The PDK used here is ASAP7 with modified .lib files: the timing, capacitance and power values were changed, while the .lef, .gds and wire RC files are unchanged. All results below are for the modified .lib, and differ from what the original PDK gives.

$ cat config.mk
export PLATFORM = asap7
export DESIGN_NAME = diff_add_mul_gen
export DESIGN_NICKNAME = d
export VERILOG_FILES = /design/src/rtl/diff_add_mul_gen.sv
export SDC_FILE = /design/constraint.sdc
export NUM_CORES = 1
export LEC_CHECK = 0
export ABC_AREA = 1
export BC_NLDM_LIB_FILES = /design/modified/asap7sc7p5t_AO_RVT_FF_nldm_211120.lib /design/modified/asap7sc7p5t_INVBUF_RVT_FF_nldm_220122.lib /design/modified/asap7sc7p5t_OA_RVT_FF_nldm_211120.lib /design/modified/asap7sc7p5t_SIMPLE_RVT_FF_nldm_211120.lib /design/modified/asap7sc7p5t_SEQ_RVT_FF_nldm_220123.lib
export BUFFER_PORTS_ARGS = -buffer_cell BUFx2_ASAP7_75t_R
export CAP_MARGIN = 5
export CORE_MARGIN = 1.5
export CORE_UTILIZATION = 40
export CORNER = BC
export CTS_CLUSTER_DIAMETER = 10
export DETAILED_ROUTE_END_ITERATION = 12
export GPL_TIMING_DRIVEN = 0
export PLACE_DENSITY_LB_ADDON = 0.25
export REMOVE_ABC_BUFFERS = 1
export SETUP_SLACK_MARGIN = 5.0
export SLEW_MARGIN = 20
export SYNTH_ARGS = -nofsm -noshare
export SYNTH_HDL_FRONTEND = slang
export SYNTH_SLANG_ARGS = --single-unit
$ cat constraint.sdc
# times in ps, capacitances in fF
create_clock -name clk -period 550 [get_ports clk]
set_clock_uncertainty 10 [all_clocks]
set_input_delay 0 -clock clk [delete_from_list [all_inputs] [get_ports clk]]
set_output_delay 0 -clock clk [all_outputs]
set_load 2 [all_outputs]
$ cat src/rtl/diff_add_mul_gen.sv
// Computes |i-j| then either adds k or multiplies by k (radix-MUL_RADIX iterative), with valid/ready handshakes.
// Optional macro DIFF_ADD_MUL_SAT_EN saturates vo to all ones on overflow.
module diff_add_mul_gen #(
  parameter int unsigned WIDTH     = 8,
  parameter int unsigned MUL_RADIX = 4
) (
  input  logic             clk,
  input  logic             rst,
  input  logic [WIDTH-1:0] i,
  input  logic [WIDTH-1:0] j,
  input  logic [WIDTH-1:0] k,
  input  logic             operation,
  input  logic             in_valid,
  output logic             in_ready,
  output logic [WIDTH-1:0] vo,
  output logic             neg,
  output logic             ovf,
  output logic             out_valid,
  input  logic             out_ready
);

  localparam int unsigned DW = WIDTH + 1;
  localparam int unsigned PW = 2 * WIDTH;

  typedef enum logic [2:0] {
    S_IDLE,
    S_ABS,
    S_ADD,
    S_MUL,
    S_OUT
  } state_t;

  state_t               r_state;
  logic                 r_op;
  logic [WIDTH-1:0]     r_i;
  logic [WIDTH-1:0]     r_j;
  logic [WIDTH-1:0]     r_k;
  logic [DW-1:0]        r_d;
  logic                 r_neg;
  logic [PW-1:0]        r_mcand;
  logic [WIDTH-1:0]     r_mplier;
  logic [PW-1:0]        r_res;
  logic                 r_in_ready;
  logic                 r_out_valid;
  logic [WIDTH-1:0]     r_vo;
  logic                 r_neg_o;
  logic                 r_ovf;

  logic                 w_neg;
  logic [DW-1:0]        w_d;
  logic [PW-1:0]        w_sum;
  logic [MUL_RADIX-1:0] w_digit;
  logic [PW-1:0]        w_pp;
  logic [WIDTH-1:0]     w_rest;
  logic                 w_ovf;
  logic [WIDTH-1:0]     w_vo;

  // Datapath: absolute difference, sum, one radix digit of the product
  assign w_neg   = (r_i < r_j);
  assign w_d     = w_neg ? (DW'(r_j) - DW'(r_i)) : (DW'(r_i) - DW'(r_j));
  assign w_sum   = PW'(r_d) + PW'(r_k);
  assign w_digit = r_mplier[MUL_RADIX-1:0];
  assign w_pp    = r_mcand * PW'(w_digit);
  assign w_rest  = r_mplier >> MUL_RADIX;
  assign w_ovf   = |r_res[PW-1:WIDTH];

`ifdef DIFF_ADD_MUL_SAT_EN
  assign w_vo = w_ovf ? '1 : r_res[WIDTH-1:0];
`else
  assign w_vo = r_res[WIDTH-1:0];
`endif

  // Control FSM; OUT spends its first cycle loading the output registers
  always_ff @(posedge clk) begin
    if (rst) begin
      r_state     <= S_IDLE;
      r_op        <= 1'b0;
      r_i         <= '0;
      r_j         <= '0;
      r_k         <= '0;
      r_d         <= '0;
      r_neg       <= 1'b0;
      r_mcand     <= '0;
      r_mplier    <= '0;
      r_res       <= '0;
      r_in_ready  <= 1'b1;
      r_out_valid <= 1'b0;
      r_vo        <= '0;
      r_neg_o     <= 1'b0;
      r_ovf       <= 1'b0;
    end else begin
      case (r_state)
        S_IDLE: begin
          if (in_valid) begin
            r_i        <= i;
            r_j        <= j;
            r_k        <= k;
            r_op       <= operation;
            r_in_ready <= 1'b0;
            r_state    <= S_ABS;
          end
        end
        S_ABS: begin
          r_d      <= w_d;
          r_neg    <= w_neg;
          r_mcand  <= PW'(w_d);
          r_mplier <= r_k;
          r_res    <= '0;
          r_state  <= r_op ? S_ADD : S_MUL;
        end
        S_ADD: begin
          r_res   <= w_sum;
          r_state <= S_OUT;
        end
        S_MUL: begin
          r_res    <= r_res + w_pp;
          r_mcand  <= r_mcand << MUL_RADIX;
          r_mplier <= w_rest;
          if (w_rest == '0) begin
            r_state <= S_OUT;
          end
        end
        S_OUT: begin
          if (!r_out_valid) begin
            r_out_valid <= 1'b1;
            r_vo        <= w_vo;
            r_neg_o     <= r_neg;
            r_ovf       <= w_ovf;
          end else if (out_ready) begin
            r_out_valid <= 1'b0;
            r_vo        <= '0;
            r_neg_o     <= 1'b0;
            r_ovf       <= 1'b0;
            r_in_ready  <= 1'b1;
            r_state     <= S_IDLE;
          end
        end
        default: begin
          r_in_ready <= 1'b1;
          r_state    <= S_IDLE;
        end
      endcase
    end
  end

  assign in_ready  = r_in_ready;
  assign out_valid = r_out_valid;
  assign vo        = r_vo;
  assign neg       = r_neg_o;
  assign ovf       = r_ovf;

endmodule

$ cat asap7_excerpts/config.mk
# From asap7/config.mk (excerpt)
# A value set with ?= is a default, which the design's own settings replace.
export DONT_USE_CELLS          = *x1p*_ASAP7* *xp*_ASAP7*
export DONT_USE_CELLS          += SDF* ICG*
export IO_PLACER_H             ?= M4
export IO_PLACER_V             ?= M5
export PLACE_DENSITY ?= 0.60
export MIN_ROUTING_LAYER       ?= M2
export MIN_CLK_ROUTING_LAYER   ?= M4
export MAX_ROUTING_LAYER       ?= M7
$ cat asap7_excerpts/tech.lef
# From asap7/lef/asap7_tech_1x_201209.lef (excerpt)
LAYER M1
  TYPE ROUTING ;
  DIRECTION VERTICAL ;
  PITCH 0.036 ;
  WIDTH 0.018 ;
END M1
LAYER M2
  TYPE ROUTING ;
  DIRECTION HORIZONTAL ;
  WIDTH 0.018 ;
  PITCH 0.045 0.036 ;
END M2
LAYER M3
  TYPE ROUTING ;
  DIRECTION VERTICAL ;
  PITCH 0.036 ;
  WIDTH 0.018 ;
END M3
LAYER M4
  TYPE ROUTING ;
  DIRECTION HORIZONTAL ;
  PITCH 0.048 ;
  WIDTH 0.024 ;
END M4
LAYER M5
  TYPE ROUTING ;
  DIRECTION VERTICAL ;
  PITCH 0.048 ;
  WIDTH 0.024 ;
END M5
LAYER M6
  TYPE ROUTING ;
  DIRECTION HORIZONTAL ;
  PITCH 0.064 ;
  WIDTH 0.032 ;
END M6
LAYER M7
  TYPE ROUTING ;
  DIRECTION VERTICAL ;
  PITCH 0.064 ;
  WIDTH 0.032 ;
  TYPE ROUTING ;
  DIRECTION VERTICAL ;
END M7
# From asap7/lef/asap7sc7p5t_28_R_1x_220121a.lef (excerpt)
SITE asap7sc7p5t
  CLASS CORE ;
  SIZE 0.054 BY 0.270 ;
END asap7sc7p5t
$ cat asap7_excerpts/setRC.tcl
# From asap7/setRC.tcl (excerpt)
# kohm/um and fF/um, for estimates until the routed wires are extracted.
set_layer_rc -layer M2 -resistance 4.62311E-02 -capacitance 1.84542E-01
set_layer_rc -layer M3 -resistance 3.63251E-02 -capacitance 1.53955E-01
set_layer_rc -layer M4 -resistance 2.03083E-02 -capacitance 1.89434E-01
set_layer_rc -layer M5 -resistance 1.93005E-02 -capacitance 1.71593E-01
set_layer_rc -layer M6 -resistance 1.18619E-02 -capacitance 1.76146E-01
set_layer_rc -layer M7 -resistance 1.25311E-02 -capacitance 1.47030E-01
set_wire_rc -signal -resistance 3.23151E-02 -capacitance 1.73323E-01
set_wire_rc -clock -resistance 5.13971E-02 -capacitance 1.44549E-01
$ cat asap7_excerpts/modified/cells.lib
/* Modified .lib (not the original ASAP7 values) */
/* An excerpt, not the whole library; the values are the modified ones that the flow read. It holds,
   for a selection of cell families, the type with the most total area after synthesis of run 1.
   Some cells of the worst setup path after synthesis of run 1 are included. Some of that path's
   arcs have their delay table, with only the index points near the path's slews and loads. Where
   several tables fit an arc's edges, the slowest sets its delay; tables that set no delay on this
   path are left out. Further tables are examples, with their first few index points only. All files
   have the units and conditions of the first. Other cells, attributes and tables are omitted. */
/* /design/modified/asap7sc7p5t_AO_RVT_FF_nldm_211120.lib (modified) */
library (asap7sc7p5t_AO_RVT_FF_nldm_211120) {
  delay_model : table_lookup;
  capacitive_load_unit (1,ff);
  leakage_power_unit : "1pW";
  time_unit : "1ps";
  voltage_unit : "1V";
  nom_voltage : 0.77;
  lu_table_template (delay_template_7x7_x1) {
    variable_1 : input_net_transition;
    variable_2 : total_output_net_capacitance;
  }
  cell (AO21x1_ASAP7_75t_R) {
    area : 0.08748;
    leakage_power () {
      value : 143.526;
    }
    pin (Y) {
      direction : output;
      function : "(A1 * A2) + (B)";
    }
    pin (A1) {
      direction : input;
      capacitance : 0.644808;
    }
    pin (A2) {
      direction : input;
      capacitance : 0.65954;
    }
    pin (B) {
      direction : input;
      capacitance : 0.659842;
    }
  }
  cell (AO221x1_ASAP7_75t_R) {
    area : 0.1458;
    pin (Y) {
      direction : output;
      function : "(A1 * A2) + (B1 * B2) + (C)";
      timing () {
        related_pin : "B1";
        timing_sense : positive_unate;
        timing_type : combinational;
        when : "(A1 * !A2 * B2 * !C)";
        cell_rise (delay_template_7x7_x1) {
          index_1 ("40, 80");
          index_2 ("1.44, 2.88");
          values ( \
            "18.3317, 21.341", \
            "21.9754, 25.0191" \
          );
        }
      }
    }
    pin (A1) {
      direction : input;
      capacitance : 0.545374;
    }
    pin (A2) {
      direction : input;
      capacitance : 0.50982;
    }
    pin (B1) {
      direction : input;
      capacitance : 0.593252;
    }
    pin (B2) {
      direction : input;
      capacitance : 0.559089;
    }
    pin (C) {
      direction : input;
      capacitance : 0.555788;
    }
  }
}
/* /design/modified/asap7sc7p5t_INVBUF_RVT_FF_nldm_220122.lib (modified) */
library (asap7sc7p5t_INVBUF_RVT_FF_nldm_211120) {
  lu_table_template (delay_template_7x7_x1) {
    variable_1 : input_net_transition;
    variable_2 : total_output_net_capacitance;
  }
  cell (BUFx2_ASAP7_75t_R) {
    area : 0.0729;
    leakage_power () {
      value : 161.78;
    }
    pin (Y) {
      direction : output;
      function : "A";
      timing () {
        related_pin : "A";
        timing_sense : positive_unate;
        timing_type : combinational;
        cell_rise (delay_template_7x7_x1) {
          index_1 ("10, 20");
          index_2 ("2.88, 5.76, 11.52");
          values ( \
            "15.0137, 18.7069, 25.6897", \
            "17.4602, 21.1441, 28.1258" \
          );
        }
      }
    }
    pin (A) {
      direction : input;
      capacitance : 0.600124;
    }
  }
  cell (INVx1_ASAP7_75t_R) {
    area : 0.04374;
    leakage_power () {
      value : 64.2539;
    }
    pin (Y) {
      direction : output;
      function : "!A";
      timing () {
        related_pin : "A";
        timing_sense : negative_unate;
        timing_type : combinational;
        cell_rise (delay_template_7x7_x1) {
          index_1 ("10, 20, 40, 80");
          index_2 ("0.72, 1.44, 2.88, 5.76");
          values ( \
            "6.61307, 8.77241, 12.5882, 20.1878", \
            "8.68634, 11.5546, 16.0743, 23.6779", \
            "11.5826, 15.3862, 21.4407, 30.6086", \
            "15.5679, 20.7902, 28.861, 41.2033" \
          );
        }
      }
    }
    pin (A) {
      direction : input;
      capacitance : 0.629019;
    }
  }
}
/* /design/modified/asap7sc7p5t_OA_RVT_FF_nldm_211120.lib (modified) */
library (asap7sc7p5t_OA_RVT_FF_nldm_211120) {
  lu_table_template (delay_template_7x7_x1) {
    variable_1 : input_net_transition;
    variable_2 : total_output_net_capacitance;
  }
  cell (OA211x2_ASAP7_75t_R) {
    area : 0.11664;
    leakage_power () {
      value : 250.504;
    }
    pin (Y) {
      direction : output;
      function : "(A1 * B * C) + (A2 * B * C)";
    }
    pin (A1) {
      direction : input;
      capacitance : 0.481638;
    }
    pin (A2) {
      direction : input;
      capacitance : 0.507673;
    }
    pin (B) {
      direction : input;
      capacitance : 0.388945;
    }
    pin (C) {
      direction : input;
      capacitance : 0.398062;
    }
  }
  cell (OA21x2_ASAP7_75t_R) {
    area : 0.10206;
    pin (Y) {
      direction : output;
      function : "(A1 * B) + (A2 * B)";
      timing () {
        related_pin : "A1";
        timing_sense : positive_unate;
        timing_type : combinational;
        cell_rise (delay_template_7x7_x1) {
          index_1 ("5, 10");
          index_2 ("1.44, 2.88");
          values ( \
            "12.6241, 14.6666", \
            "13.8037, 15.8467" \
          );
        }
      }
    }
    pin (A1) {
      direction : input;
      capacitance : 0.550338;
    }
    pin (A2) {
      direction : input;
      capacitance : 0.577156;
    }
    pin (B) {
      direction : input;
      capacitance : 0.566326;
    }
  }
}
/* /design/modified/asap7sc7p5t_SIMPLE_RVT_FF_nldm_211120.lib (modified) */
library (asap7sc7p5t_SIMPLE_RVT_FF_nldm_250407) {
  lu_table_template (delay_template_7x7) {
    variable_1 : input_net_transition;
    variable_2 : total_output_net_capacitance;
  }
  power_lut_template (power_template_7x7) {
    variable_1 : input_transition_time;
    variable_2 : total_output_net_capacitance;
  }
  cell (AND2x2_ASAP7_75t_R) {
    area : 0.08748;
    cell_leakage_power : 127.945;
    leakage_power () {
      value : 127.945;
    }
    pin (Y) {
      direction : output;
      function : "(A * B)";
    }
    pin (A) {
      direction : input;
      capacitance : 0.548561;
    }
    pin (B) {
      direction : input;
      capacitance : 0.559701;
    }
  }
  cell (AND4x1_ASAP7_75t_R) {
    area : 0.10206;
    pin (Y) {
      direction : output;
      function : "(A * B * C * D)";
      timing () {
        related_pin : "A";
        timing_sense : positive_unate;
        timing_type : combinational;
        cell_rise (delay_template_7x7) {
          index_1 ("10, 20, 40");
          index_2 ("0.72, 1.44, 2.88");
          values ( \
            "18.7785, 21.4606, 25.9537", \
            "21.1883, 23.8582, 28.3378", \
            "24.7075, 27.4278, 32.0373" \
          );
        }
      }
    }
    pin (A) {
      direction : input;
      capacitance : 0.637862;
    }
    pin (B) {
      direction : input;
      capacitance : 0.595443;
    }
    pin (C) {
      direction : input;
      capacitance : 0.593748;
    }
    pin (D) {
      direction : input;
      capacitance : 0.611154;
    }
  }
  cell (FAx1_ASAP7_75t_R) {
    area : 0.20412;
    cell_leakage_power : 340.306;
    leakage_power () {
      value : 340.306;
    }
    pin (CON) {
      direction : output;
      function : "(!A * !B) + (!A * !CI) + (!B * !CI)";
      timing () {
        related_pin : "B";
        timing_sense : negative_unate;
        timing_type : combinational;
        when : "(!A * CI)";
        cell_rise (delay_template_7x7) {
          index_1 ("40, 80");
          index_2 ("0.72, 1.44");
          values ( \
            "25.4759, 30.2588", \
            "32.9619, 39.1265" \
          );
        }
      }
      internal_power () {
        related_pin : "CI";
        rise_power (power_template_7x7) {
          index_1 ("5, 10, 20");
          index_2 ("0.72, 1.44, 2.88");
          values ( \
            "0.434123, 0.437113, 0.439315", \
            "0.427734, 0.432423, 0.436472", \
            "0.417682, 0.42452, 0.431154" \
          );
        }
      }
    }
    pin (SN) {
      direction : output;
      function : "(A * B * !CI) + (A * !B * CI) + (!A * B * CI) + (!A * !B * !CI)";
    }
    pin (A) {
      direction : input;
      capacitance : 1.77765;
    }
    pin (B) {
      direction : input;
      capacitance : 1.95052;
    }
    pin (CI) {
      direction : input;
      capacitance : 1.43662;
    }
  }
  cell (NAND2x1_ASAP7_75t_R) {
    area : 0.08748;
    cell_leakage_power : 108.074;
    leakage_power () {
      value : 108.074;
    }
    pin (Y) {
      direction : output;
      function : "(!A) + (!B)";
      timing () {
        related_pin : "A";
        timing_sense : negative_unate;
        timing_type : combinational;
        cell_rise (delay_template_7x7) {
          index_1 ("5, 10, 20");
          index_2 ("0.72, 1.44, 2.88");
          values ( \
            "8.68553, 10.9281, 15.2872", \
            "10.5213, 12.7772, 17.166", \
            "13.7696, 16.4538, 21.0157" \
          );
        }
      }
    }
    pin (A) {
      direction : input;
      capacitance : 0.787655;
    }
    pin (B) {
      direction : input;
      capacitance : 0.788801;
    }
  }
  cell (NOR2x1_ASAP7_75t_R) {
    area : 0.08748;
    cell_leakage_power : 76.6077;
    leakage_power () {
      value : 76.6077;
    }
    pin (Y) {
      direction : output;
      function : "(!A * !B)";
      timing () {
        related_pin : "B";
        timing_sense : negative_unate;
        timing_type : combinational;
        cell_fall (delay_template_7x7) {
          index_1 ("10, 20");
          index_2 ("0.72, 1.44");
          values ( \
            "8.29968, 10.6146", \
            "10.308, 13.369" \
          );
        }
      }
      internal_power () {
        related_pin : "B";
        rise_power (power_template_7x7) {
          index_1 ("5, 10, 20");
          index_2 ("0.72, 1.44, 2.88");
          values ( \
            "0.594433, 0.60817, 0.619219", \
            "0.579159, 0.590551, 0.605565", \
            "0.57646, 0.58224, 0.591815" \
          );
        }
      }
    }
    pin (A) {
      direction : input;
      capacitance : 0.893341;
    }
    pin (B) {
      direction : input;
      capacitance : 0.905436;
    }
  }
  cell (OR2x2_ASAP7_75t_R) {
    area : 0.08748;
    cell_leakage_power : 246.706;
    leakage_power () {
      value : 246.706;
    }
    pin (Y) {
      direction : output;
      function : "(A) + (B)";
      timing () {
        related_pin : "A";
        timing_sense : positive_unate;
        timing_type : combinational;
        cell_rise (delay_template_7x7) {
          index_1 ("5, 10, 20");
          index_2 ("1.44, 2.88, 5.76");
          values ( \
            "12.284, 14.3095, 17.8803", \
            "13.6262, 15.6465, 19.2239", \
            "16.1559, 18.1761, 21.7441" \
          );
        }
      }
    }
    pin (A) {
      direction : input;
      capacitance : 0.48226;
    }
    pin (B) {
      direction : input;
      capacitance : 0.480515;
    }
  }
  cell (XOR2x2_ASAP7_75t_R) {
    area : 0.16038;
    cell_leakage_power : 283.896;
    leakage_power () {
      value : 283.896;
    }
    pin (Y) {
      direction : output;
      function : "(A * !B) + (!A * B)";
      timing () {
        related_pin : "A";
        timing_sense : positive_unate;
        timing_type : combinational;
        when : "!B";
        cell_fall (delay_template_7x7) {
          index_1 ("5, 10, 20");
          index_2 ("1.44, 2.88");
          values ( \
            "13.4992, 15.3552", \
            "14.6049, 16.4592", \
            "16.8989, 18.7434" \
          );
        }
      }
    }
    pin (A) {
      direction : input;
      capacitance : 0.707036;
    }
    pin (B) {
      direction : input;
      capacitance : 0.768035;
    }
  }
}
/* /design/modified/asap7sc7p5t_SEQ_RVT_FF_nldm_220123.lib (modified) */
library (asap7sc7p5t_SEQ_RVT_FF_nldm_220123) {
  lu_table_template (delay_template_7x7) {
    variable_1 : input_net_transition;
    variable_2 : total_output_net_capacitance;
  }
  power_lut_template (passive_power_template_7x1) {
    variable_1 : input_transition_time;
  }
  cell (DFFHQNx1_ASAP7_75t_R) {
    area : 0.2916;
    leakage_power () {
      value : 387.294;
    }
    pin (QN) {
      direction : output;
      function : "IQN";
      timing () {
        related_pin : "CLK";
        timing_sense : non_unate;
        timing_type : rising_edge;
        cell_rise (delay_template_7x7) {
          index_1 ("5, 10");
          index_2 ("0.72, 1.44");
          values ( \
            "36.4553, 40.0531", \
            "38.154, 41.7088" \
          );
        }
      }
    }
    pin (CLK) {
      direction : input;
      capacitance : 0.454149;
      internal_power () {
        when : "(!D * !QN)";
        fall_power (passive_power_template_7x1) {
          index_1 ("5, 10, 20");
          values ( \
            "0.518256, 0.514073, 0.510349" \
          );
        }
      }
    }
    pin (D) {
      direction : input;
      capacitance : 0.540574;
    }
    ff (IQN,IQNN) {
      clocked_on : "CLK";
      next_state : "!D";
    }
  }
}
# results with the modified .lib
## The excerpt's cells in the synthesized netlist of run 1

Instances and area:

| cell | count | area (um^2) |
|---|---|---|
| DFFHQNx1 | 89 | 25.952 |
| FAx1 | 44 | 8.981 |
| NOR2x1 | 101 | 8.835 |
| AO21x1 | 85 | 7.436 |
| INVx1 | 138 | 6.036 |
| XOR2x2 | 26 | 4.170 |
| AND2x2 | 45 | 3.937 |
| OA211x2 | 32 | 3.732 |
| NAND2x1 | 31 | 2.712 |
| BUFx2 | 36 | 2.624 |
| OA21x2 | 23 | 2.347 |
| AO221x1 | 6 | 0.875 |
| OR2x2 | 3 | 0.262 |
| AND4x1 | 1 | 0.102 |
| other types (20) | 127 | 15.265 |
| total | 787 | 93.268 |

## Worst setup path after synthesis of run 1, arc by arc

OpenSTA, ideal clock, no wires.

- Path type: reg-to-reg
- Clock arrival at the launching flip-flop: 0.0 ps

Arc by arc:

| cell | timing arc | edge in and out | input slew (ps) | load (fF) | cell delay (ps) |
|---|---|---|---|---|---|
| DFFHQNx1 | CLK->QN | rise->rise | 0.0 | 0.60 | 34.2 |
| BUFx2 | A->Y | rise->rise | 12.8 | 5.90 | 19.5 |
| BUFx2 | A->Y | rise->rise | 18.4 | 8.63 | 24.2 |
| NOR2x1 | A->Y | rise->fall | 25.7 | 1.44 | 16.5 |
| FAx1 | CI->SN | fall->fall | 18.2 | 0.63 | 30.0 |
| INVx1 | A->Y | fall->rise | 22.5 | 1.95 | 13.7 |
| FAx1 | B->SN | rise->fall | 17.2 | 0.63 | 29.4 |
| INVx1 | A->Y | fall->rise | 20.9 | 1.43 | 11.7 |
| FAx1 | CI->SN | rise->fall | 14.1 | 3.16 | 62.0 |
| FAx1 | B->CON | fall->rise | 52.7 | 1.36 | 32.5 |
| AO221x1 | B1->Y | rise->rise | 41.3 | 2.00 | 19.6 |
| AND4x1 | A->Y | rise->rise | 11.4 | 1.45 | 21.8 |
| NOR2x1 | B->Y | rise->fall | 13.8 | 1.29 | 11.1 |
| INVx1 | A->Y | fall->rise | 13.2 | 1.78 | 10.6 |
| AOI21x1 | A2->Y | rise->fall | 13.9 | 0.71 | 4.9 |
| XOR2x2 | A->Y | fall->fall | 6.0 | 0.90 | 13.0 |
| NOR2x1 | B->Y | fall->rise | 5.2 | 0.54 | 6.5 |
| OA21x2 | A1->Y | rise->rise | 9.9 | 0.54 | 12.5 |

- Arrival time: 373.9 ps
- Required time: 523.9 ps
- Slack: 150.0 ps

# results with the modified .lib
==> results of run 1 <==
## per-layer routing
layer / track usage / vias to the layer above / wire length, µm
M3: 0.142 / 237 / 925
M7: 0 / - / 0
M5: 0.0114 / 0 / 26
M4: 0.0191 / 25 / 109
M1: - / 2735 / -
M6: 0 / 0 / 0
M2: 0.158 / 3745 / 774
## repair_timing
item,in CTS,in global routing
setup buffers,0,0
gates resized for setup,0,0
setup endpoints to repair,0,0
hold buffers,135,1
endpoints found under the hold margin,64,1
## cell families (layout without fill, tap and decap cells)
group	count (synthesis)	count (layout)	synth area share
flops	89	89	0.278
buf+inv	182	336	0.0985
simple gates	204	204	0.195
compound gates	234	234	0.274
fa+ha+maj	44	44	0.0963
xor+xnor	34	34	0.0588
## cells in the final DEF, fill, tap and decap left out, drive strengths merged, types with 2 or more instances in the layout
master,instances
BUF,187
INV,148
NOR2,103
DFFHQN,89
AO21,85
AND2,45
FA,44
AOI21,36
NAND2,33
OA211,32
XOR2,27
OA21,23
AND3,15
OAI21,15
AO22,13
OAI22,12
XNOR2,7
AO32,6
AO221,6
OR2,3
AOI211,3
OR4,2
## through the flow
stage               cells  hold WS (ps)  area [µm²]
floorplan             749         -17.4        90.5
global placement      901          6.14        96.7
detailed placement    901          6.22        96.7
CTS                  1052         0.371         108
global route         1053          1.30         109
finish               1053          3.23         109
## registers in the layout, summed over array words and instances, names as in the netlist
register   count
r_mcand       16
r_res         16
r_d            8
r_i            8
r_j            8
r_k            8
r_mplier       8
vo             8
r_state        3
in_ready       1
neg            1
out_valid      1
ovf            1
r_neg          1
r_op           1
## worst max-delay path: cells and delay by family, from the launching register on
kind                     cells  cell delay, ps
AO/OA/AOI/OAI                3              42
XOR/XNOR                     1              13
adder cells (fa/ha/maj)      4             171
buffers and inverters        3              38
flip-flops                   1              88
AND/OR/NAND/NOR              4              78
## final cells by class
| type | instances | area (µm²) |
|---|---|---|
| multi-input combinational | 516 | 58.1 |
| sequential | 89 | 26.0 |
| inverter | 144 | 6.40 |
| fill | 1189 | 122 |
| clock inverter | 5 | 0.714 |
| tap | 112 | 3.27 |
| clock buffer | 11 | 1.24 |
| timing repair buffer | 176 | 12.8 |
## power breakdown
| part | switching (mW) | internal (mW) |
|---|---|---|
| registers | 0.0506 | 0.220 |
| logic | 0.227 | 0.223 |
| clock network | 0.0905 | 0.0638 |
| total | 0.368 | 0.507 |
## how the worst max path moves through the flow
| stage | from | end | slack [ps] |
|---|---|---|---|
| after floorplan | r_mplier[2] | r_res[12] | 130 |
| after global placement | r_mplier[2] | r_res[12] | 96 |
| after detailed placement | r_mplier[2] | r_res[12] | 93 |
| after CTS | r_mplier[2] | r_res[12] | 98 |
| after global routing | r_mplier[2] | r_res[12] | 75 |
| final | r_mplier[2] | r_res[12] | 99 |
==> flow_summary_export.csv, run 1 <==
group,metric,value,unit
drt,vias,6742,
power,powerDensity,8060,mW/mm²
run,maxCapViolCount,0,
worst_setup_path,required,577,ps
power,peakVddDrop,2.46,mV
logic_synthesis,synth.most_common_cell,"INVx1",
timing,worst_slew_pin_slew,178,ps
global_route,grt_max_degree,65,
placed_design,place_ws,93.5,ps
floorplan,initial_core_util,0.405,
placed_design,portBuffers,40,
logic_synthesis,netlist_area,93.3,µm²
logic_synthesis,yosysTopAreaCellShare,0.278,
clock_tree,clk_latency,46,ps
drt,drt-wirelength-per-cell,1.74,µm
logic_synthesis,ys_ff_latch,89,
layout,syn_to_final_growth,16.4,%
global_route,overflow,0,
global_route,grt_usage,0.0686,
clock_tree,numCtsBuffers,9,
clock_tree,cts_buffer_depth,2,
status,status,"finished, final reports clean",
logic_synthesis,synth_area_leader_cell,"DFFHQNx1",
worst_setup_path,setup.worst_path.start_class,"flip-flop",
clock_tree,cts-root-buf,"BUFx4",
placed_design,dp_hpwl,1300,µm
global_route,grt_pass1_vias,6394,
worst_setup_path,cp_max_fo,15,
drt,finalWirelength,1840,µm
drt,first_iter_violations,131,
floorplan,core,230,µm²
worst_setup_path,worst_ep_arrival_time,478,ps
power,finalPower,0.875,mW
floorplan,rows,56,
floorplan,die_area,334,µm²
drt,ant_nets,0,
timing,rsz0062_at_grt,"false",
logic_synthesis,yosysWarningCount,1,
worst_setup_path,reg2reg_to,"r_res[12]",
logic_synthesis,synth_flop_cell,"DFFHQNx1",
worst_setup_path,slowest_stage,"DFFHQNx1",
timing,slew_headroom,0.444,
logic_synthesis,yosysUniqueCellTypes,34,
timing,hold_viol,0,
logic_synthesis,synth_commonest_cells,"INVx1 (138), NOR2x1 (101), DFFHQNx1 (89)",
clock_tree,clock_sinks,89,
timing,setup_viol,0,
power,p_leak,138,nW
worst_hold_path,hp-class,"in -> reg",
global_route,grt_pass1_wl,3060,µm
logic_synthesis,async_flop_share,0,
floorplan,io_pins,41,
floorplan,die_x,18.3,µm
drt,via_per_inst,6.40,
logic_synthesis,avgSynthCellArea,0.119,µm²
logic_synthesis,netlist_instances,787,
drt,drt_first_pass_iters,4,
timing,setup-tns-final,0,ps
layout,finish.utilization,0.471,
timing,timing.fmax,2220,MHz
timing,period_share,0.820,
worst_setup_path,r2r-start,"r_mplier[2]",
worst_hold_path,min_to,"ovf",
layout,drive_above_1_share,0.360,
clock_tree,htree_levels,3,
floorplan,dieHeight,18.3,µm
clock_tree,clkTransAtPathRegs,18,ps
placed_design,gp_routability_congestion,0.569,
timing,fin_ws,99.0,ps
logic_synthesis,seq_area_frac_synth,0.278,
worst_setup_path,crit_chain,"NOR2x1, FAx1, INVx1, FAx1, INVx1, FAx1, FAx1, AO221x1, AND4x1, NOR2x1, INVx1, AOI21x1, XOR2x2, NOR2x1, OA21x2",
layout,n_antenna_cell,0,
timing,report.final.slew_viol_count,0,
worst_hold_path,hold_depth,7,
worst_setup_path,path_class,"reg -> reg",
logic_synthesis,synth_area_leaders,"DFFHQNx1 (28%), FAx1 (9.6%), NOR2x1 (9.5%)",
clock_tree,cts_tree,"done",
drt,post-route-drc-count,0,
worst_setup_path,cp-end-kind,"flip-flop",
worst_setup_path,r2r_slack,99,ps
worst_setup_path,cp_common_cell,"FAx1",
worst_hold_path,hp-start,"out_ready",
worst_setup_path,reg2regPathDepth,15,
layout,layout.nets,1009,
worst_setup_path,slowest_delay,88,ps
timing,finalCriticalPeriod,451,ps
(Power assumes the default switching activity.)
==> run 2, diff against run 1 <==
==> constraint.sdc (replaced) <==
# times in ps, capacitances in fF
create_clock -name clk -period 440 [get_ports clk]
set_clock_uncertainty 10 [all_clocks]
set_input_delay 0 -clock clk [delete_from_list [all_inputs] [get_ports clk]]
set_output_delay 0 -clock clk [all_outputs]
set_load 2 [all_outputs]
# results with the modified .lib
==> run 2 against run 1 <==
Compared with the run above: non-clock buffer count rose by 1; setup slack got worse by 65 ps; register-to-register slack got worse by 65 ps; highest routed layer unchanged; sequential share of layout area barely moved; largest power group unchanged; critical endpoint unchanged; critical path type unchanged; core utilization rose by 0.057 points.
==> flow_summary_export.csv, run 2 (synthesized netlist as in run 1, its figures left out) <==
group,metric,value,unit
placed_design,gp_routability_congestion,0.569,
layout,syn_to_final_growth,16.5,%
clock_tree,htree_levels,3,
global_route,grt_pass1_vias,6404,
timing,hold_viol,0,
clock_tree,cts_tree,"done",
worst_setup_path,path_delay_family,"adder cells",
drt,drt_first_pass_iters,4,
global_route,gr-usage-m3,0.143,
drt,finalWirelength,1840,µm
floorplan,die_x,18.3,µm
worst_setup_path,crit_chain,"NOR2x1, FAx1, INVx1, FAx1, INVx1, FAx1, BUFx3, FAx1, AO221x1, AND4x1, NOR2x1, INVx1, AOI21x1, XOR2x2, NOR2x1, OA21x2",
floorplan,io_pins,41,
drt,vias,6756,
timing,setup_viol,0,
global_route,grt_max_degree,65,
floorplan,dieHeight,18.3,µm
floorplan,initial_core_util,0.405,
worst_setup_path,setup.worst_path.start_class,"flip-flop",
timing,fin_ws,33.5,ps
worst_setup_path,cp_common_cell,"FAx1",
worst_hold_path,hp-start,"out_ready",
timing,timing.fmax,2460,MHz
layout,n_antenna_cell,0,
timing,period_share,0.924,
drt,first_iter_violations,114,
timing,slew_headroom,0.444,
clock_tree,clkTransAtPathRegs,18,ps
drt,ant_nets,0,
drt,drt-wirelength-per-cell,1.74,µm
global_route,use_m2,0.159,
timing,worst_slew_pin_slew,178,ps
worst_hold_path,hp-class,"in -> reg",
placed_design,dp_hpwl,1300,µm
timing,setup-tns-final,0,ps
drt,post-route-drc-count,0,
worst_setup_path,required,467,ps
worst_setup_path,worst_ep_arrival_time,434,ps
global_route,grt_busiest_layer,"M2",
run,maxCapViolCount,0,
power,p_leak,139,nW
global_route,overflow,0,
placed_design,place_ws,-16.5,ps
clock_tree,cts_buffer_depth,2,
worst_setup_path,setup.worst_path.start,"r_mplier[2]",
layout,fillers,1191,
power,peakVddDrop,3.08,mV
layout,mostFrequentLayoutCell,"BUFx2",
placed_design,portBuffers,40,
layout,drive_above_1_share,0.364,
worst_setup_path,cp_max_fo,15,
timing,finalCriticalPeriod,407,ps
power,powerDensity,10100,mW/mm²
worst_setup_path,path_buf_inv,4,
timing,report.final.slew_viol_count,0,
layout,layout.nets,1010,
worst_setup_path,slowest_stage,"DFFHQNx2",
layout,most-common-layout-cells,"BUFx2 (176), INVx1 (137), NOR2x1 (101), DFFHQNx1 (86), AO21x1 (85)",
worst_setup_path,r2r-start,"r_mplier[2]",
clock_tree,clock_sinks,89,
layout,largestRegisters,"r_mcand: 16 flops, r_res: 16 flops",
clock_tree,clk_latency,46,ps
status,status,"finished, final reports clean",
floorplan,die_area,334,µm²
global_route,grt_use_m4,0.0191,
global_route,grt_pass1_wl,3070,µm
drt,via_per_inst,6.41,
floorplan,core,230,µm²
clock_tree,numCtsBuffers,9,
global_route,grt_usage,0.0687,
worst_setup_path,path_class,"reg -> reg",
worst_setup_path,slowest_delay,74,ps
floorplan,rows,56,
layout,finish.utilization,0.472,
timing,rsz0062_at_grt,"false",
clock_tree,cts-root-buf,"BUFx4",
worst_setup_path,cp-end-kind,"flip-flop",
-- run 2: what timing repair did --
action / in CTS / in global routing
pin swaps: 0 / 1
hold endpoints to repair: 64 / 1
gates resized for setup: 3 / 0
endpoints found under the setup margin: 1 / 1
hold buffers: 135 / 1
setup buffers: 0 / 1
-- run 2: worst reg2reg max path: stages, from the launching register on --
cell      delay, ps
DFFHQNx2         74
NOR2x1           31
FAx1             34
INVx1            14
FAx1             30
INVx1            13
FAx1             44
BUFx3            18
FAx1             22
AO221x1          20
AND4x1           24
NOR2x1           13
INVx1            11
AOI21x1           5
XOR2x2           13
NOR2x1            7
OA21x2           16
-- run 2: final cells by class --
class	instances	area, µm²	share of cell area
Multi-Input combinational cell	516	58.1	0.535
Sequential cell	89	26.0	0.239
Timing Repair Buffer	177	12.9	0.119
Inverter	144	6.40	0.0589
Tap cell	112	3.27	0.0301
Clock buffer	11	1.24	0.0114
Clock inverter	5	0.714	0.00657
-- run 2: where the power goes --
group | leakage (nW) | internal, mW | switching, mW
combinational | 98.7 | 0.279 | 0.284
sequential | 37.7 | 0.275 | 0.0633
clock | 2.60 | 0.0798 | 0.113
total | 139 | 0.634 | 0.460
-- run 2: final timing paths --
path               endpoint  slack (ps)  cells past startpoint
setup reg to reg  r_res[12]          33                     16
hold reg to reg    r_res[4]          29                      1
setup / recovery  r_res[12]          33                     16
hold / removal          ovf           4                      7
-- run 2: metal layers --
metal / share of wire / routed length (µm)
M2: 0.42 / 775
M3: 0.50 / 927
M4: 0.059 / 108
M5: 0.015 / 27
M6: 0 / 0
M7: 0 / 0
-- run 2: metrics by stage --
stage | total power, mW | cell area [µm²] | instances | hold WS [ps]
2_1_floorplan | 0.796 | 90.5 | 749 | -17.4
3_3_place_gp | 0.867 | 96.7 | 901 | 6.14
3_5_place_dp | 0.868 | 96.7 | 901 | 6.22
4_1_cts | 1.10 | 109 | 1052 | 0.371
5_1_grt | 1.14 | 109 | 1054 | 1.30
6_report | 1.09 | 109 | 1054 | 3.55
==> run 3, diff against run 2 <==
--- a/config.mk
+++ b/config.mk
@@ -12,6 +12,7 @@
 export CORE_MARGIN = 1.5
 export CORE_UTILIZATION = 40
 export CORNER = BC
+export CTS_BUF_LIST = BUFx4_ASAP7_75t_R BUFx8_ASAP7_75t_R
 export CTS_CLUSTER_DIAMETER = 10
 export DETAILED_ROUTE_END_ITERATION = 12
 export GPL_TIMING_DRIVEN = 0
# results with the modified .lib
==> run 3 against run 2 <==
Compared with the run above: total power is 0.64% lower; setup slack improved by 0.14 ps; register-to-register slack about the same; core utilization about the same; critical endpoint unchanged.
==> flow_summary_export.csv, run 3 (synthesized netlist as in run 1, its figures left out) <==
group,metric,value,unit
drt,finalWirelength,1840,µm
global_route,overflow,0,
timing,worst_slew_pin_slew,180,ps
layout,most-common-layout-cells,"BUFx2 (176), INVx1 (137), NOR2x1 (101), DFFHQNx1 (86), AO21x1 (85)",
clock_tree,clock_sinks,89,
floorplan,initial_core_util,0.405,
worst_setup_path,slowest_delay,74,ps
global_route,grt_pass1_wl,3070,µm
clock_tree,cts_tree,"done",
timing,rsz0062_at_grt,"false",
worst_setup_path,cp_max_fo,15,
drt,ant_nets,0,
global_route,grt_usage,0.0686,
drt,post-route-drc-count,0,
timing,slew_headroom,0.438,
worst_setup_path,path_class,"reg -> reg",
floorplan,io_pins,41,
drt,drt-wirelength-per-cell,1.75,µm
clock_tree,cts-root-buf,"BUFx4",
placed_design,gp_routability_congestion,0.569,
clock_tree,htree_levels,3,
drt,first_iter_violations,91,
worst_setup_path,required,467,ps
layout,mostFrequentLayoutCell,"BUFx2",
worst_setup_path,setup.worst_path.start_class,"flip-flop",
drt,vias,6759,
worst_setup_path,slowest_stage,"DFFHQNx2",
clock_tree,cts_buffer_depth,2,
worst_hold_path,hp-class,"in -> reg",
layout,drive_above_1_share,0.364,
worst_setup_path,crit_chain,"NOR2x1, FAx1, INVx1, FAx1, INVx1, FAx1, BUFx3, FAx1, AO221x1, AND4x1, NOR2x1, INVx1, AOI21x1, XOR2x2, NOR2x1, OA21x2",
placed_design,place_ws,-16.5,ps
layout,layout.nets,1010,
run,maxCapViolCount,0,
floorplan,dieHeight,18.3,µm
floorplan,die_area,334,µm²
power,p_leak,139,nW
timing,hold_viol,0,
clock_tree,clkTransAtPathRegs,18,ps
layout,fillers,1191,
timing,finalCriticalPeriod,406,ps
timing,setup-tns-final,0,ps
layout,final_cell_area,109,µm²
global_route,grt_pass1_vias,6399,
placed_design,dp_hpwl,1300,µm
timing,report.final.slew_viol_count,0,
global_route,grt_max_degree,65,
layout,finish.utilization,0.472,
layout,n_antenna_cell,0,
timing,setup_viol,0,
drt,via_per_inst,6.41,
worst_hold_path,hold_depth,7,
timing,period_share,0.924,
floorplan,rows,56,
worst_setup_path,cp_common_cell,"FAx1",
clock_tree,numCtsBuffers,9,
worst_setup_path,cp-end-kind,"flip-flop",
worst_setup_path,worst_ep_arrival_time,434,ps
worst_setup_path,reg2regPathDepth,16,
floorplan,core,230,µm²
power,powerDensity,10000,mW/mm²
drt,drt_first_pass_iters,4,
floorplan,die_x,18.3,µm
layout,largestRegisters,"r_mcand: 16 flops, r_res: 16 flops",
placed_design,placed_area,96.7,µm²
power,peakVddDrop,2.82,mV
timing,fin_ws,33.6,ps
placed_design,portBuffers,40,
layout,syn_to_final_growth,16.4,%
status,status,"finished, final reports clean",
clock_tree,clk_latency,46,ps
timing,timing.fmax,2460,MHz
-- run 3: cell count changes in the layout (fill, tap and decap cells not counted) --
cell,change
INVx2,+1
BUFx6f,-1
-- run 3: through the flow --
step	hold slack [ps]	power, mW	std cells
finish	3.49	1.09	1054
floorplan	-17.4	0.796	749
global placement	6.14	0.867	901
CTS	0.0537	1.09	1051
global route	1.42	1.13	1054
detailed placement	6.22	0.868	901
-- run 3: layout make-up --
| type | count | area (µm²) | share of cell area |
|---|---|---|---|
| clock buffers | 10 | 1.09 | 0.0101 |
| clock inverters | 6 | 0.773 | 0.00712 |
| inverters | 144 | 6.40 | 0.0590 |
| multi-input cells | 516 | 58.1 | 0.535 |
| flip-flops and latches | 89 | 26.0 | 0.239 |
| well taps | 112 | 3.27 | 0.0301 |
| repair buffers | 177 | 12.9 | 0.119 |
-- run 3: final timing paths --
| kind | slack [ps] | end | startpoint |
|---|---|---|---|
| worst max-delay path | 34 | r_res[12] | r_mplier[2] |
| worst min-delay path | 3 | ovf | out_ready |
| worst max register to register | 34 | r_res[12] | r_mplier[2] |
| worst min register to register | 29 | r_res[4] | r_res[4] |
-- run 3: repair_timing --
| action | CTS | global route |
|---|---|---|
| setup buffers | 0 | 1 |
| hold buffers | 134 | 2 |
| resized for setup | 3 | 0 |
| pin swaps | 0 | 1 |
| hold endpoints to repair | 64 | 2 |
| setup endpoints to repair | 1 | 1 |
-- run 3: where the power goes --
part           leakage, nW  internal [mW]  switching, mW  total, mW
Combinational         98.7          0.279          0.285      0.564
Sequential            37.7          0.275         0.0632      0.339
Clock                 2.42         0.0721          0.112      0.184
Total                  139          0.627          0.461       1.09
-- run 3: metal layers --
metal	track usage	routed length, µm	up-vias
M2	0.159	777	3742
M5	0.00959	24	0
M7	0	0	-
M3	0.143	926	250
M4	0.0199	112	30
M1	-	-	2737
M6	0	0	0
-- run 3: worst max-delay path: cells and delay by family (launching register included) --
| kind | cells | cell delay, ps |
|---|---|---|
| AND/OR/NAND/NOR | 4 | 72 |
| buffers and inverters | 4 | 55 |
| adder cells (fa/ha/maj) | 4 | 130 |
| AO/OA/AOI/OAI | 3 | 41 |
| XOR/XNOR | 1 | 13 |
| flip-flops | 1 | 74 |
